[src/rtl/rc4_phase_sequencer_if.sv]
// Bundle between the RC4 phase sequencer and its environment: run control,
// phase-engine handshakes, requester S-memory buses and the shared S-memory port.
interface rc4_phase_sequencer_if;
  logic       go;
  logic       abort;
  logic       init_start;
  logic       ksa_start;
  logic       prga_start;
  logic       init_finish;
  logic       ksa_finish;
  logic       prga_finish;
  logic [7:0] init_addr;
  logic [7:0] ksa_addr;
  logic [7:0] prga_addr;
  logic [7:0] init_data;
  logic [7:0] ksa_data;
  logic [7:0] prga_data;
  logic       init_wren;
  logic       ksa_wren;
  logic       prga_wren;
  logic [7:0] s_addr;
  logic [7:0] s_data;
  logic       s_wren;
  logic [1:0] grant;
  logic       busy;
  logic       done;
  logic       error;

  // Environment side: controller, phase engines and requesters.
  modport master (
    output go, abort,
    output init_finish, ksa_finish, prga_finish,
    output init_addr, ksa_addr, prga_addr,
    output init_data, ksa_data, prga_data,
    output init_wren, ksa_wren, prga_wren,
    input  init_start, ksa_start, prga_start,
    input  s_addr, s_data, s_wren,
    input  grant, busy, done, error
  );

  // Sequencer side.
  modport slave (
    input  go, abort,
    input  init_finish, ksa_finish, prga_finish,
    input  init_addr, ksa_addr, prga_addr,
    input  init_data, ksa_data, prga_data,
    input  init_wren, ksa_wren, prga_wren,
    output init_start, ksa_start, prga_start,
    output s_addr, s_data, s_wren,
    output grant, busy, done, error
  );
endinterface

[src/rtl/rc4_phase_sequencer.sv]
// Runs the RC4 init -> KSA -> PRGA phase engines in order, handing the shared
// S-memory port to whichever phase currently owns it.
module rc4_phase_sequencer (
  input  logic                  clk,
  input  logic                  reset,
  rc4_phase_sequencer_if.slave  bus
);

  typedef enum logic [3:0] {
    IDLE,
    INIT_S, INIT_A, INIT_R,
    KSA_S,  KSA_A,  KSA_R,
    PRGA_S, PRGA_A, PRGA_R,
    DONE,
    ERROR
  } state_e;

  state_e     state_q, state_d;
  logic [2:0] tmo_q, tmo_d;
  logic [1:0] grant_q, grant_d;

  always_ff @(posedge clk) begin
    if (!reset) begin
      state_q <= IDLE;
      tmo_q   <= '0;
      grant_q <= '0;
    end else begin
      state_q <= state_d;
      tmo_q   <= tmo_d;
      grant_q <= grant_d;
    end
  end

  always_comb begin
    state_d = state_q;
    tmo_d   = tmo_q;
    case (state_q)
      IDLE:   if (bus.go) state_d = INIT_S;
      INIT_S: begin state_d = INIT_A; tmo_d = '0; end
      INIT_A: begin
        if (!bus.init_finish)     state_d = INIT_R;
        else if (tmo_q == 3'd3)   state_d = ERROR;
        else                      tmo_d = tmo_q + 3'd1;
      end
      INIT_R: if (bus.init_finish) state_d = KSA_S;
      KSA_S:  begin state_d = KSA_A; tmo_d = '0; end
      KSA_A: begin
        if (!bus.ksa_finish)      state_d = KSA_R;
        else if (tmo_q == 3'd3)   state_d = ERROR;
        else                      tmo_d = tmo_q + 3'd1;
      end
      KSA_R:  if (bus.ksa_finish) state_d = PRGA_S;
      PRGA_S: begin state_d = PRGA_A; tmo_d = '0; end
      PRGA_A: begin
        if (!bus.prga_finish)     state_d = PRGA_R;
        else if (tmo_q == 3'd3)   state_d = ERROR;
        else                      tmo_d = tmo_q + 3'd1;
      end
      PRGA_R: if (bus.prga_finish) state_d = DONE;
      DONE:   if (bus.go) state_d = INIT_S;
      ERROR:  state_d = ERROR;
      default: state_d = IDLE;
    endcase
    // Abort overrides every transition above, including any pending start.
    if (bus.abort) state_d = IDLE;
  end

  // Grant is derived from the next state so the register matches the phase of the state it enters.
  always_comb begin
    case (state_d)
      INIT_S, INIT_A, INIT_R: grant_d = 2'b01;
      KSA_S,  KSA_A,  KSA_R:  grant_d = 2'b10;
      PRGA_S, PRGA_A, PRGA_R: grant_d = 2'b11;
      default:                grant_d = 2'b00;
    endcase
  end

  assign bus.init_start = (state_q == INIT_S);
  assign bus.ksa_start  = (state_q == KSA_S);
  assign bus.prga_start = (state_q == PRGA_S);
  assign bus.grant      = grant_q;
  assign bus.busy       = (state_q != IDLE) && (state_q != DONE) && (state_q != ERROR);
  assign bus.done       = (state_q == DONE);
  assign bus.error      = (state_q == ERROR);

  always_comb begin
    bus.s_addr = '0;
    bus.s_data = '0;
    bus.s_wren = 1'b0;
    case (grant_q)
      2'b01: begin
        bus.s_addr = bus.init_addr;
        bus.s_data = bus.init_data;
        bus.s_wren = bus.init_wren;
      end
      2'b10: begin
        bus.s_addr = bus.ksa_addr;
        bus.s_data = bus.ksa_data;
        bus.s_wren = bus.ksa_wren;
      end
      2'b11: begin
        bus.s_addr = bus.prga_addr;
        bus.s_data = bus.prga_data;
        bus.s_wren = bus.prga_wren;
      end
      default: ;
    endcase
  end

endmodule

[src/flat_wrapper.sv]
// flat-port wrapper written by rule: the top's interface ports become plain ports
module rc4_phase_sequencer_flat 
  (clk, reset, bus_go, bus_abort, bus_init_finish, bus_ksa_finish, bus_prga_finish, bus_init_addr, bus_ksa_addr, bus_prga_addr, bus_init_data, bus_ksa_data, bus_prga_data, bus_init_wren, bus_ksa_wren, bus_prga_wren, bus_init_start, bus_ksa_start, bus_prga_start, bus_s_addr, bus_s_data, bus_s_wren, bus_grant, bus_busy, bus_done, bus_error);
  rc4_phase_sequencer_if bus_i ();
  input  logic clk;
  input  logic reset;
  input wire logic [$bits(bus_i.go)-1:0] bus_go;
  input wire logic [$bits(bus_i.abort)-1:0] bus_abort;
  input wire logic [$bits(bus_i.init_finish)-1:0] bus_init_finish;
  input wire logic [$bits(bus_i.ksa_finish)-1:0] bus_ksa_finish;
  input wire logic [$bits(bus_i.prga_finish)-1:0] bus_prga_finish;
  input wire logic [$bits(bus_i.init_addr)-1:0] bus_init_addr;
  input wire logic [$bits(bus_i.ksa_addr)-1:0] bus_ksa_addr;
  input wire logic [$bits(bus_i.prga_addr)-1:0] bus_prga_addr;
  input wire logic [$bits(bus_i.init_data)-1:0] bus_init_data;
  input wire logic [$bits(bus_i.ksa_data)-1:0] bus_ksa_data;
  input wire logic [$bits(bus_i.prga_data)-1:0] bus_prga_data;
  input wire logic [$bits(bus_i.init_wren)-1:0] bus_init_wren;
  input wire logic [$bits(bus_i.ksa_wren)-1:0] bus_ksa_wren;
  input wire logic [$bits(bus_i.prga_wren)-1:0] bus_prga_wren;
  output wire logic [$bits(bus_i.init_start)-1:0] bus_init_start;
  output wire logic [$bits(bus_i.ksa_start)-1:0] bus_ksa_start;
  output wire logic [$bits(bus_i.prga_start)-1:0] bus_prga_start;
  output wire logic [$bits(bus_i.s_addr)-1:0] bus_s_addr;
  output wire logic [$bits(bus_i.s_data)-1:0] bus_s_data;
  output wire logic [$bits(bus_i.s_wren)-1:0] bus_s_wren;
  output wire logic [$bits(bus_i.grant)-1:0] bus_grant;
  output wire logic [$bits(bus_i.busy)-1:0] bus_busy;
  output wire logic [$bits(bus_i.done)-1:0] bus_done;
  output wire logic [$bits(bus_i.error)-1:0] bus_error;
  assign bus_i.go = bus_go;
  assign bus_i.abort = bus_abort;
  assign bus_i.init_finish = bus_init_finish;
  assign bus_i.ksa_finish = bus_ksa_finish;
  assign bus_i.prga_finish = bus_prga_finish;
  assign bus_i.init_addr = bus_init_addr;
  assign bus_i.ksa_addr = bus_ksa_addr;
  assign bus_i.prga_addr = bus_prga_addr;
  assign bus_i.init_data = bus_init_data;
  assign bus_i.ksa_data = bus_ksa_data;
  assign bus_i.prga_data = bus_prga_data;
  assign bus_i.init_wren = bus_init_wren;
  assign bus_i.ksa_wren = bus_ksa_wren;
  assign bus_i.prga_wren = bus_prga_wren;
  assign bus_init_start = bus_i.init_start;
  assign bus_ksa_start = bus_i.ksa_start;
  assign bus_prga_start = bus_i.prga_start;
  assign bus_s_addr = bus_i.s_addr;
  assign bus_s_data = bus_i.s_data;
  assign bus_s_wren = bus_i.s_wren;
  assign bus_grant = bus_i.grant;
  assign bus_busy = bus_i.busy;
  assign bus_done = bus_i.done;
  assign bus_error = bus_i.error;
  rc4_phase_sequencer u_core (.clk(clk), .reset(reset), .bus(bus_i));
endmodule
[config.mk]
export PLATFORM = ihp-sg13g2
export DESIGN_NAME = rc4_phase_sequencer_flat
export DESIGN_NICKNAME = d
export VERILOG_FILES = /design/src/rtl/rc4_phase_sequencer_if.sv /design/src/rtl/rc4_phase_sequencer.sv /design/src/flat_wrapper.sv
export SDC_FILE = /design/constraint.sdc
export NUM_CORES = 1
export LEC_CHECK = 0
export BUFFER_PORTS_ARGS = -buffer_cell sg13g2_buf_2
export CAP_MARGIN = 10
export CORE_ASPECT_RATIO = 1.2
export CORE_MARGIN = 30
export CORE_UTILIZATION = 40
export CTS_CLUSTER_DIAMETER = 50
export CTS_CLUSTER_SIZE = 4
export DETAILED_ROUTE_END_ITERATION = 16
export PLACE_DENSITY = 0.79
export SYNTH_ARGS = -nofsm -noshare
export SYNTH_HDL_FRONTEND = slang
export SYNTH_SLANG_ARGS = --single-unit
[constraint.sdc]
create_clock -name clk -period 1.49 [get_ports clk]
set_clock_uncertainty 0.15 [all_clocks]
set_input_delay 0.0745 -clock clk [delete_from_list [all_inputs] [get_ports clk]]
set_output_delay 0.0745 -clock clk [all_outputs]
set_load 0.05 [all_outputs]
==> results of run 1 <==
## sequential cells by signal (all words and copies together) (netlist names)
name and flops:
u_core.tmo_q 3, u_core.state_q 4, u_core.bus.grant 2
## power groups by stage
stage	logic [mW]	registers, mW	clock network, mW
after floorplan	0.135	0.345	0
after global placement	0.215	0.345	0
after detailed placement	0.218	0.345	0
after CTS	0.222	0.341	0.141
after global routing	0.238	0.343	0.148
final	0.223	0.342	0.136
## per-layer routing
metal	track usage [%]	vias to the layer above	part of all wire, %
Metal1	-	795	-
Metal4	0	0	3.4
Metal5	0	-	0
Metal3	8.25	42	45
Metal2	13.9	687	52
## worst max-delay path by stage
stage / from / to / slack (ns)
2_1_floorplan: u_core.bus.grant[0]$_SDFF_PN0_ / bus_s_addr[0] / 0.11
3_3_place_gp: u_core.state_q[1]$_SDFF_PN0_ / u_core.tmo_q[0]$_SDFFE_PN0P_ / 0.12
3_5_place_dp: u_core.state_q[1]$_SDFF_PN0_ / u_core.tmo_q[0]$_SDFFE_PN0P_ / 0.08
4_1_cts: u_core.state_q[1]$_SDFF_PN0_ / u_core.tmo_q[0]$_SDFFE_PN0P_ / 0.06
5_1_grt: u_core.bus.grant[0]$_SDFF_PN0_ / bus_s_data[0] / 0.003
6_report: u_core.state_q[0]$_SDFF_PN0_ / u_core.bus.grant[0]$_SDFF_PN0_ / 0.06
## worst reg2reg max path: cells and delay by family (launching register included)
family	cells	stage delay (ns)
compound gates	2	0.25
buf+inv	1	0.14
flops	1	0.27
simple gates	4	0.49
## cell type report
| cell class | count | area (um2) |
|---|---|---|
| fill | 330 | 2290 |
| multi-input combinational | 124 | 1390 |
| timing repair buffer | 101 | 916 |
| sequential | 9 | 443 |
| inverter | 26 | 142 |
| tie | 9 | 65.3 |
| clock buffer | 3 | 43.5 |
| clock inverter | 1 | 5.44 |
## kinds of logic (layout without fill, tap and decap cells)
logic type,after synthesis,count (layout),synth area share [%]
simple gates,62,62,27.5
compound gates,42,42,20.3
flops,9,9,20.5
other cells,1,9,0.337
mux,19,19,16.0
buf+inv,36,131,14.7
xor+xnor,1,1,0.674
## per-stage QoR
| step | utilization [%] | hold WS, ns | worst slack, ns |
|---|---|---|---|
| after floorplan | - | 0.0110 | 0.109 |
| after global placement | 55.0 | 0.0905 | 0.119 |
| after detailed placement | 55.0 | 0.0965 | 0.0828 |
| after CTS | 56.6 | 0.161 | 0.0640 |
| after global routing | 56.7 | 0.190 | 0.00330 |
| final | 56.7 | 0.160 | 0.0646 |
## repair_timing
action,CTS,global route
endpoints found under the hold margin,6,0
endpoints found under the setup margin,0,1
resized for setup,0,1
setup buffers,0,1
hold buffers,2,0
## cells in the final DEF (no fill, tap or decap), drive strengths merged, types with 7 or more instances in the layout
cell type,n
a21oi,7
nand2,7
nor2,13
dfrbpq,9
a22oi,22
buf,102
tiehi,9
inv,27
o21ai,10
mux2,19
nand2b,9
==> metrics.md, run 1 <==
| Metric | Value |
|---|---|
| Site Rows | 21 |
| Max-fanout violation count | 0 |
| Leak Pwr | 157 nW |
| First-pass GRT wire length | 10300 um |
| TritonCTS clock tree | done |
| Slowest-stage cell, CP | dfrbpq_1 |
| Main flop type after synthesis | dfrbpq_1 |
| Die area | 0.0178 mm2 |
| Crit path DAT | 1.32 ns |
| Syn avg cell area | 12.7 um2 |
| Slew headroom | 85.0% |
| Number of distinct library cells after synthesis | 30 |
| Initial Util | about 41% |
| PwrDens | around 230 mW/mm2 |
| Crit path max-delay family | simple AND/OR/NAND/NOR gates |
| Comb pwr share | about a third |
| Crit start category | flip-flop |
| Worst-path clk slew | 0.04 ns |
| Metal4 wire length | about 250 um |
| Sequential share of power | 48.7% |
| Sink Count | 9 |
| Worst slew pin tran | 0.375 ns |
| Routed WL | 7320 um |
| CP max stage delay | 0.27 ns |
| Clk pwr share | 19.4% |
| FF-to-FF setup slack | 0.06 ns |
| Most used cell, CP | nand4_1 |
| Worst Setup End Kind | flip-flop |
| ANT nets after route | 0 |
| I/O pins | 83 |
| Largest net degree at the start of global routing | 9 |
| Clock Latency Late Sink | 0.17 ns |
| Via density | 5.58 |
| Final min period | 1.43 ns |
| Hold Crit Start | u_core.tmo_q[2]$_SDFFE_PN0P_ |
| I/O Buffers | 82 |
| Metal3 Wirelength | 3270 um |
| DRT Pass-1 Iters | 4 |
| Synth Instances | 170 |
| WS Path Type | reg2reg |
| Fmax | roughly 700 MHz |
| P_sw | 182 uW |
| Ys Warns | 1 |
| Crit path depth | 7 |
| N_taps | 0 |
| Reg-to-reg startpoint | u_core.state_q[0]$_SDFF_PN0_ |
| Hold Violations, Final | 0 |
| Status | finished clean |
| Vias in the first global route | ~1.5k |
| TNS Setup | 0 ns |
| H-tree Lvls | 1 |
| RePlAce Congestion | 0.605 |
| Worst reg-to-reg path cell count | 7 |
| Pint | 519 uW |
| Grt ovf | 0 |
| Power Total | ~700 uW |
| Seq cells post-synth | 9 |
| DP Cell Count | 266 |
| Vias | 1524 |
| CTS Buffer Depth | 2 |
| Initial DRC count | 135 |
| DR WL/cell | 26.8 um |
| Detailed placement HPWL | 6310 um |
| Final Cell Area | ~0.003 mm2 |
| Seq/Total Area, Yosys | between 20% and 30% |
| Synthesized area | 0.00216 mm2 |
| Wl on Metal2 | between 3000 and 4000 um |
| Share of the synthesized area in the top cell type | around 20% |
| Reg-to-Reg End | u_core.bus.grant[0]$_SDFF_PN0_ |
| Finished Layout Cells | between 200 and 300 |
| Crit path required time | between 1 and 1.5 ns |
| RSZ-0062 raised after global routing | no |
| Top cells by count, synth | 26 x inv_1, 22 x a22oi_1, 19 x mux2_1, 12 x nor2_1, 10 x o21ai_1 |
| # DRC | 0 |
| Switching Fraction | 26.0% |
| Crit share post-route | 95.7% |
| Max Cap Viol | 0 |
| Dpl cell area | a little under 0.003 mm2 |
| Top cell type by total area after synthesis | dfrbpq_1 |
| Share of cells above drive strength 1 | 34.4% |
| P&R area growth vs syn | 39.4% |
| Overall routing resource usage | 5.39% |
| Nets@finish | 332 |
| Height of the die | 140 um |
| Finish-stage setup viols | 0 |
| Final Slew Violations | 0 |
| Synth top area cells | dfrbpq_1 20%, mux2_1 16%, a22oi_1 11% |
| Worst IR Drop VDD | 2680 uV |
| CORE AREA | 0.00530 mm2 |
| Worst-path maximum fanout | 8 |
| Hold path depth | 2 |
| Crit-path cells | buf_1 -> nor3_1 -> o21ai_1 -> a21oi_1 -> or4_1 -> nand4_1 -> nand4_1 |
| CTS root buf | buf_4 |
| Hold Path Class | reg2reg |
| Diodes inserted | 0 |
| Count leader, synth | inv_1 |
| Die Wd | between 100 and 150 um |
| Initial antenna violation count | 0 |
| CP Buf/Inv Count | 1 |
| Hold Path Sink | u_core.tmo_q[2]$_SDFFE_PN0P_ |
| TritonCTS Buffers | 3 |
Note: power is estimated with default switching activity, not from simulation.
==> inputs of run 2 (changes only) <==
--- a/config.mk
+++ b/config.mk
@@ -15,2 +15,3 @@
 export DETAILED_ROUTE_END_ITERATION = 16
+export GPL_TIMING_DRIVEN = 0
 export PLACE_DENSITY = 0.79
==> constraint.sdc (replaced) <==
create_clock -name clk -period 1.49 [get_ports clk]
set_clock_uncertainty 0.15 [all_clocks]
set_input_delay 0 -clock clk [delete_from_list [all_inputs] [get_ports clk]]
set_output_delay 0 -clock clk [all_outputs]
set_load 0.05 [all_outputs]
==> run 2 against run 1 <==
Routed wire length increased by 3.7%. Power increased by 1.8%. Critical path depth unchanged. Critical path type unchanged. Critical endpoint is now u_core.tmo_q[1]$_SDFFE_PN0P_. Largest cell class unchanged.
==> metrics.md, run 2 (synthesized netlist as in run 1, its figures left out) <==
| Metric | Value |
|---|---|
| Status | finished clean |
| Leak Pwr | 149 nW |
| First-pass GRT wire length | between 10000 and 15000 um |
| Worst-path clk slew | about 0.04 ns |
| Most frequent cells in the layout | 90 x buf_2, 27 x inv_1, 22 x a22oi_1 |
| ANT nets after route | 0 |
| Initial Util | 40.7% |
| Clock Latency Late Sink | 0.17 ns |
| Worst-path maximum fanout | 8 |
| Initial DRC count | ~170 |
| DRT Pass-1 Iters | 4 |
| P&R area growth vs syn | 50.0% |
| Die area | roughly 0.018 mm2 |
| Final min period | 1.42 ns |
| Crit start category | flip-flop |
| Detailed placement HPWL | 6570 um |
| TritonCTS Buffers | 3 |
| DR WL/cell | 26.8 um |
| Max FFs per register | 4 |
| CTS root buf | buf_4 |
| Multi-input gate area | approximately 0.0014 mm2 |
| TritonCTS clock tree | done |
| Routed WL | 7590 um |
| H-tree Lvls | 1 |
| Hold Violations, Final | 0 |
| Final Slew Violations | 0 |
| Largest net degree at the start of global routing | 9 |
| Most common cell after layout, fill and taps aside | buf_2 |
| FILL cells | 317 |
| Finish-stage setup viols | 0 |
| Fmax | 704 MHz |
| Height of the die | 140 um |
| Share of cells above drive strength 1 | 39.6% |
| Sink Count | 9 |
| DP Cell Count | 270 |
| Crit share post-route | 95.4% |
| Max Cap Viol | 0 |
| Diodes inserted | 0 |
| TNS Setup | 0 ns |
| Worst IR Drop VDD | 3090 uV |
| Slew headroom | 91.6% |
| WS Path Type | reg2reg |
| Overall routing resource usage | 5.48% |
| Via density | between 5 and 6 |
| # DRC | 0 |
| Crit path required time | 1.38 ns |
| CORE AREA | 0.00530 mm2 |
| Worst Setup End Kind | flip-flop |
| N_taps | 0 |
| CTS Buffer Depth | 2 |
| Initial antenna violation count | 0 |
| Worst slew pin tran | 0.210 ns |
| RSZ-0062 raised after global routing | yes |
| Crit path DAT | between 1 and 1.5 ns |
| Largest Register | u_core.state_q |
| I/O Buffers | 82 |
| Max-fanout violation count | 0 |
| Die Wd | 127 um |
| Grt ovf | 0 |
| Flip-flop and latch area | 446 um2 |
| Nets@finish | 342 |
| Hold Path Class | in2reg |
| Site Rows | 21 |
| Vias | approximately 1.6k |
| Finished Layout Cells | 283 |
| RePlAce Congestion | ~0.59 |
| PwrDens | around 220 mW/mm2 |
| Vias in the first global route | 1503 |
| I/O pins | a little over 80 |
## run 2: repair_timing
action	in CTS	in global routing
setup buffers	2	5
resized for setup	11	8
pin swaps	2	5
cloned	0	0
endpoints found under the setup margin	17	14
endpoints found under the hold margin	8	0
hold buffers	2	0
## run 2: through the flow
stage / power [mW] / instance area (um2) / setup slack, ns / utilization, % / hold slack (ns)
after CTS: 0.714 / 3170 / 0.00836 / 59.8 / 0.0487
after global routing: 0.744 / 3230 / -0.0108 / 61.0 / 0.0776
after global placement: 0.563 / 2960 / 0.122 / 55.8 / 0.0157
after detailed placement: 0.572 / 3030 / -0.270 / 57.2 / 0.0199
final: 0.714 / 3230 / 0.0686 / 61.0 / 0.0646
after floorplan: 0.479 / 2210 / 0.184 / - / -0.0635
## run 2: final cells by class
class                           instances  share of cell area [%]
Clock buffer                            3                    1.35
Inverter                               26                    4.38
Buffer                                 10                    5.50
Multi-Input combinational cell        124                    43.2
Clock inverter                          1                   0.168
Timing Repair Buffer                  101                    29.6
Tie cell                                9                    2.02
Sequential cell                         9                    13.8
## run 2: critical path: stages, from the launching register on
cell	delay, ns
dfrbpq_2	0.22
buf_4	0.11
buf_2	0.13
mux2_1	0.20
a22oi_1	0.10
o21ai_1	0.13
or4_1	0.19
a21oi_1	0.08
## run 2: worst paths after layout
kind	cells after the start	start	to	slack, ns
min	4	bus_ksa_finish	u_core.state_q[2]$_SDFF_PN0_	0.06
max	7	u_core.state_q[3]$_SDFF_PN0_	u_core.tmo_q[1]$_SDFFE_PN0P_	0.07
max reg2reg	7	u_core.state_q[3]$_SDFF_PN0_	u_core.tmo_q[1]$_SDFFE_PN0P_	0.07
min reg2reg	2	u_core.tmo_q[2]$_SDFFE_PN0P_	u_core.tmo_q[2]$_SDFFE_PN0P_	0.14
## run 2: per-layer routing
metal / wire (um) / track usage (%)
Metal2: 4040 / 14.1
Metal5: 0 / 0
Metal4: 249 / 0
Metal3: 3300 / 8.41
## run 2: power by group
group | internal, mW | switching, mW | total (mW)
Sequential | 0.335 | 0.00421 | 0.339
Combinational | 0.121 | 0.122 | 0.243
Clock | 0.0758 | 0.0560 | 0.132
Total | 0.532 | 0.182 | 0.714
==> inputs of run 3 (changes only) <==
Settings changed: CORE_ASPECT_RATIO 1.2 to not set.
==> run 3 against run 2 <==
Clock power is essentially flat. Via count shrank 0.90%. Hold slack gained 0.0023 ns. Register-to-register slack gained 0.03 ns. Combinational power is essentially flat. Largest power group unchanged. Routed wire length shrank 2.3%. Sequential share of layout area shrank 0.23 points. Cell area grew 1.7%.
==> metrics.md, run 3 (synthesized netlist as in run 1, its figures left out) <==
| Metric | Value |
|---|---|
| Grt ovf | 0 |
| Worst-path clk slew | ~0.04 ns |
| Power Total | 714 uW |
| # DRC | 0 |
| DP Cell Count | 270 |
| WS Path Type | reg2reg |
| Hold Violations, Final | 0 |
| Worst-path maximum fanout | 8 |
| Crit path DAT | 1.29 ns |
| DRT Pass-1 Iters | 4 |
| CTS Buffer Depth | 2 |
| I/O pins | 83 |
| Most frequent cells in the layout | 88 x buf_2, 27 x inv_1, 22 x a22oi_1 |
| ANT nets after route | 0 |
| Dpl cell area | 0.00303 mm2 |
| CTS root buf | buf_4 |
| Status | finished clean |
| Die Wd | 133 um |
| Leak Pwr | approximately 140 nW |
| DR WL/cell | 25.8 um |
| Overall routing resource usage | under 10% |
| Max Cap Viol | 0 |
| Share of cells above drive strength 1 | between 40% and 50% |
| Detailed placement HPWL | 6310 um |
| Worst Setup End Kind | flip-flop |
| Diodes inserted | 0 |
| Largest Register | u_core.state_q |
| Final Slew Violations | 0 |
| Vias | 1550 |
| Crit share post-route | 93.5% |
| Initial antenna violation count | 0 |
| Finish-stage setup viols | 0 |
| Final min period | 1.39 ns |
| Site Rows | 19 |
| PwrDens | 217 mW/mm2 |
| P&R area growth vs syn | 52.5% |
| Routed WL | 7410 um |
| Via density | 5.40 |
| RePlAce Congestion | 0.620 |
| Worst slew pin tran | 0.215 ns |
| Nets@finish | 346 |
| N_taps | 0 |
| TritonCTS clock tree | done |
| Crit start category | flip-flop |
| Max-fanout violation count | 0 |
| Slew headroom | just over 90% |
| Hold Path Class | in2reg |
| Finished Layout Cells | 287 |
| Worst IR Drop VDD | 3090 uV |
| First-pass GRT wire length | 10400 um |
| Clock Latency Late Sink | 0.17 ns |
| H-tree Lvls | 1 |
| CORE AREA | between 0.005 and 0.006 mm2 |
| Max FFs per register | 4 |
| Crit path required time | 1.39 ns |
| I/O Buffers | 82 |
| Fmax | 718 MHz |
| TritonCTS Buffers | 3 |
| Largest net degree at the start of global routing | 9 |
| Initial Util | 41.1% |
| Die area | around 0.018 mm2 |
| Final Cell Area | 0.00329 mm2 |
| Height of the die | roughly 130 um |
| Initial DRC count | 128 |
| Most common cell after layout, fill and taps aside | buf_2 |
| Sink Count | 9 |
| Vias in the first global route | 1471 |
| FILL cells | 296 |
run 3: cell count changes in the layout (fill, tap and decap cells not counted), sizes merged:
cell / previous run / this run
buf: 112 / 116
run 3: what timing repair did:
item / 4_1_cts / 5_1_grt
resized for setup: 8 / 15
setup buffers: 4 / 7
hold buffers: 2 / 0
endpoints found under the hold margin: 9 / 0
endpoints found under the setup margin: 15 / 14
pin swaps: 2 / 9
run 3: final cells by class:
cell class              instances  area (um2)  area share, %
multi-input cells             124        1400           42.7
repair buffers                105        1000           30.5
plain buffers                  10         178           5.41
inverters                      26         142           4.30
clock inverters                 1        5.44          0.166
tie cells                       9        65.3           1.99
flip-flops and latches          9         446           13.6
clock buffers                   3        43.5           1.32
run 3: final timing paths:
path | slack (ns) | startpoint | cells past startpoint | endpoint
max reg2reg | 0.1 | u_core.state_q[2]$_SDFF_PN0_ | 8 | u_core.tmo_q[1]$_SDFFE_PN0P_
max | 0.1 | u_core.state_q[2]$_SDFF_PN0_ | 8 | u_core.tmo_q[1]$_SDFFE_PN0P_
min reg2reg | 0.14 | u_core.tmo_q[2]$_SDFFE_PN0P_ | 2 | u_core.tmo_q[2]$_SDFFE_PN0P_
min | 0.07 | bus_ksa_finish | 4 | u_core.state_q[2]$_SDFF_PN0_
run 3: stage by stage:
stage	worst slack (ns)	setup TNS (ns)	utilization (%)	hold slack, ns
6_report	0.0968	0	62.7	0.0668
5_1_grt	-0.00927	-0.00927	62.7	0.0813
4_1_cts	0.00228	0	60.4	0.0567
3_5_place_dp	-0.206	-0.610	57.8	0.0247
3_3_place_gp	0.133	0	56.4	0.0141
2_1_floorplan	0.184	0	-	-0.0635
run 3: layer usage:
layer   global-route usage (%)  vias to the layer above  wire length, um
Metal1                       -                      825                -
Metal2                    13.4                      681             4040
Metal3                    8.23                       44             3200
Metal4                       0                        0              182
Metal5                       0                        -                0
run 3: report_power, final:
group | switching, mW | internal [mW] | total (mW)
clock network | 0.0546 | 0.0757 | 0.130
registers | 0.00434 | 0.335 | 0.339
logic | 0.122 | 0.122 | 0.244
run 3: critical path: stages (launching register included):
cell and delay [ns]:
dfrbpq_1 0.22, buf_8 0.10, buf_4 0.11, nor2b_2 0.14
nand2_1 0.07, a21oi_1 0.08, o21ai_1 0.13, or4_1 0.19
a21oi_1 0.08
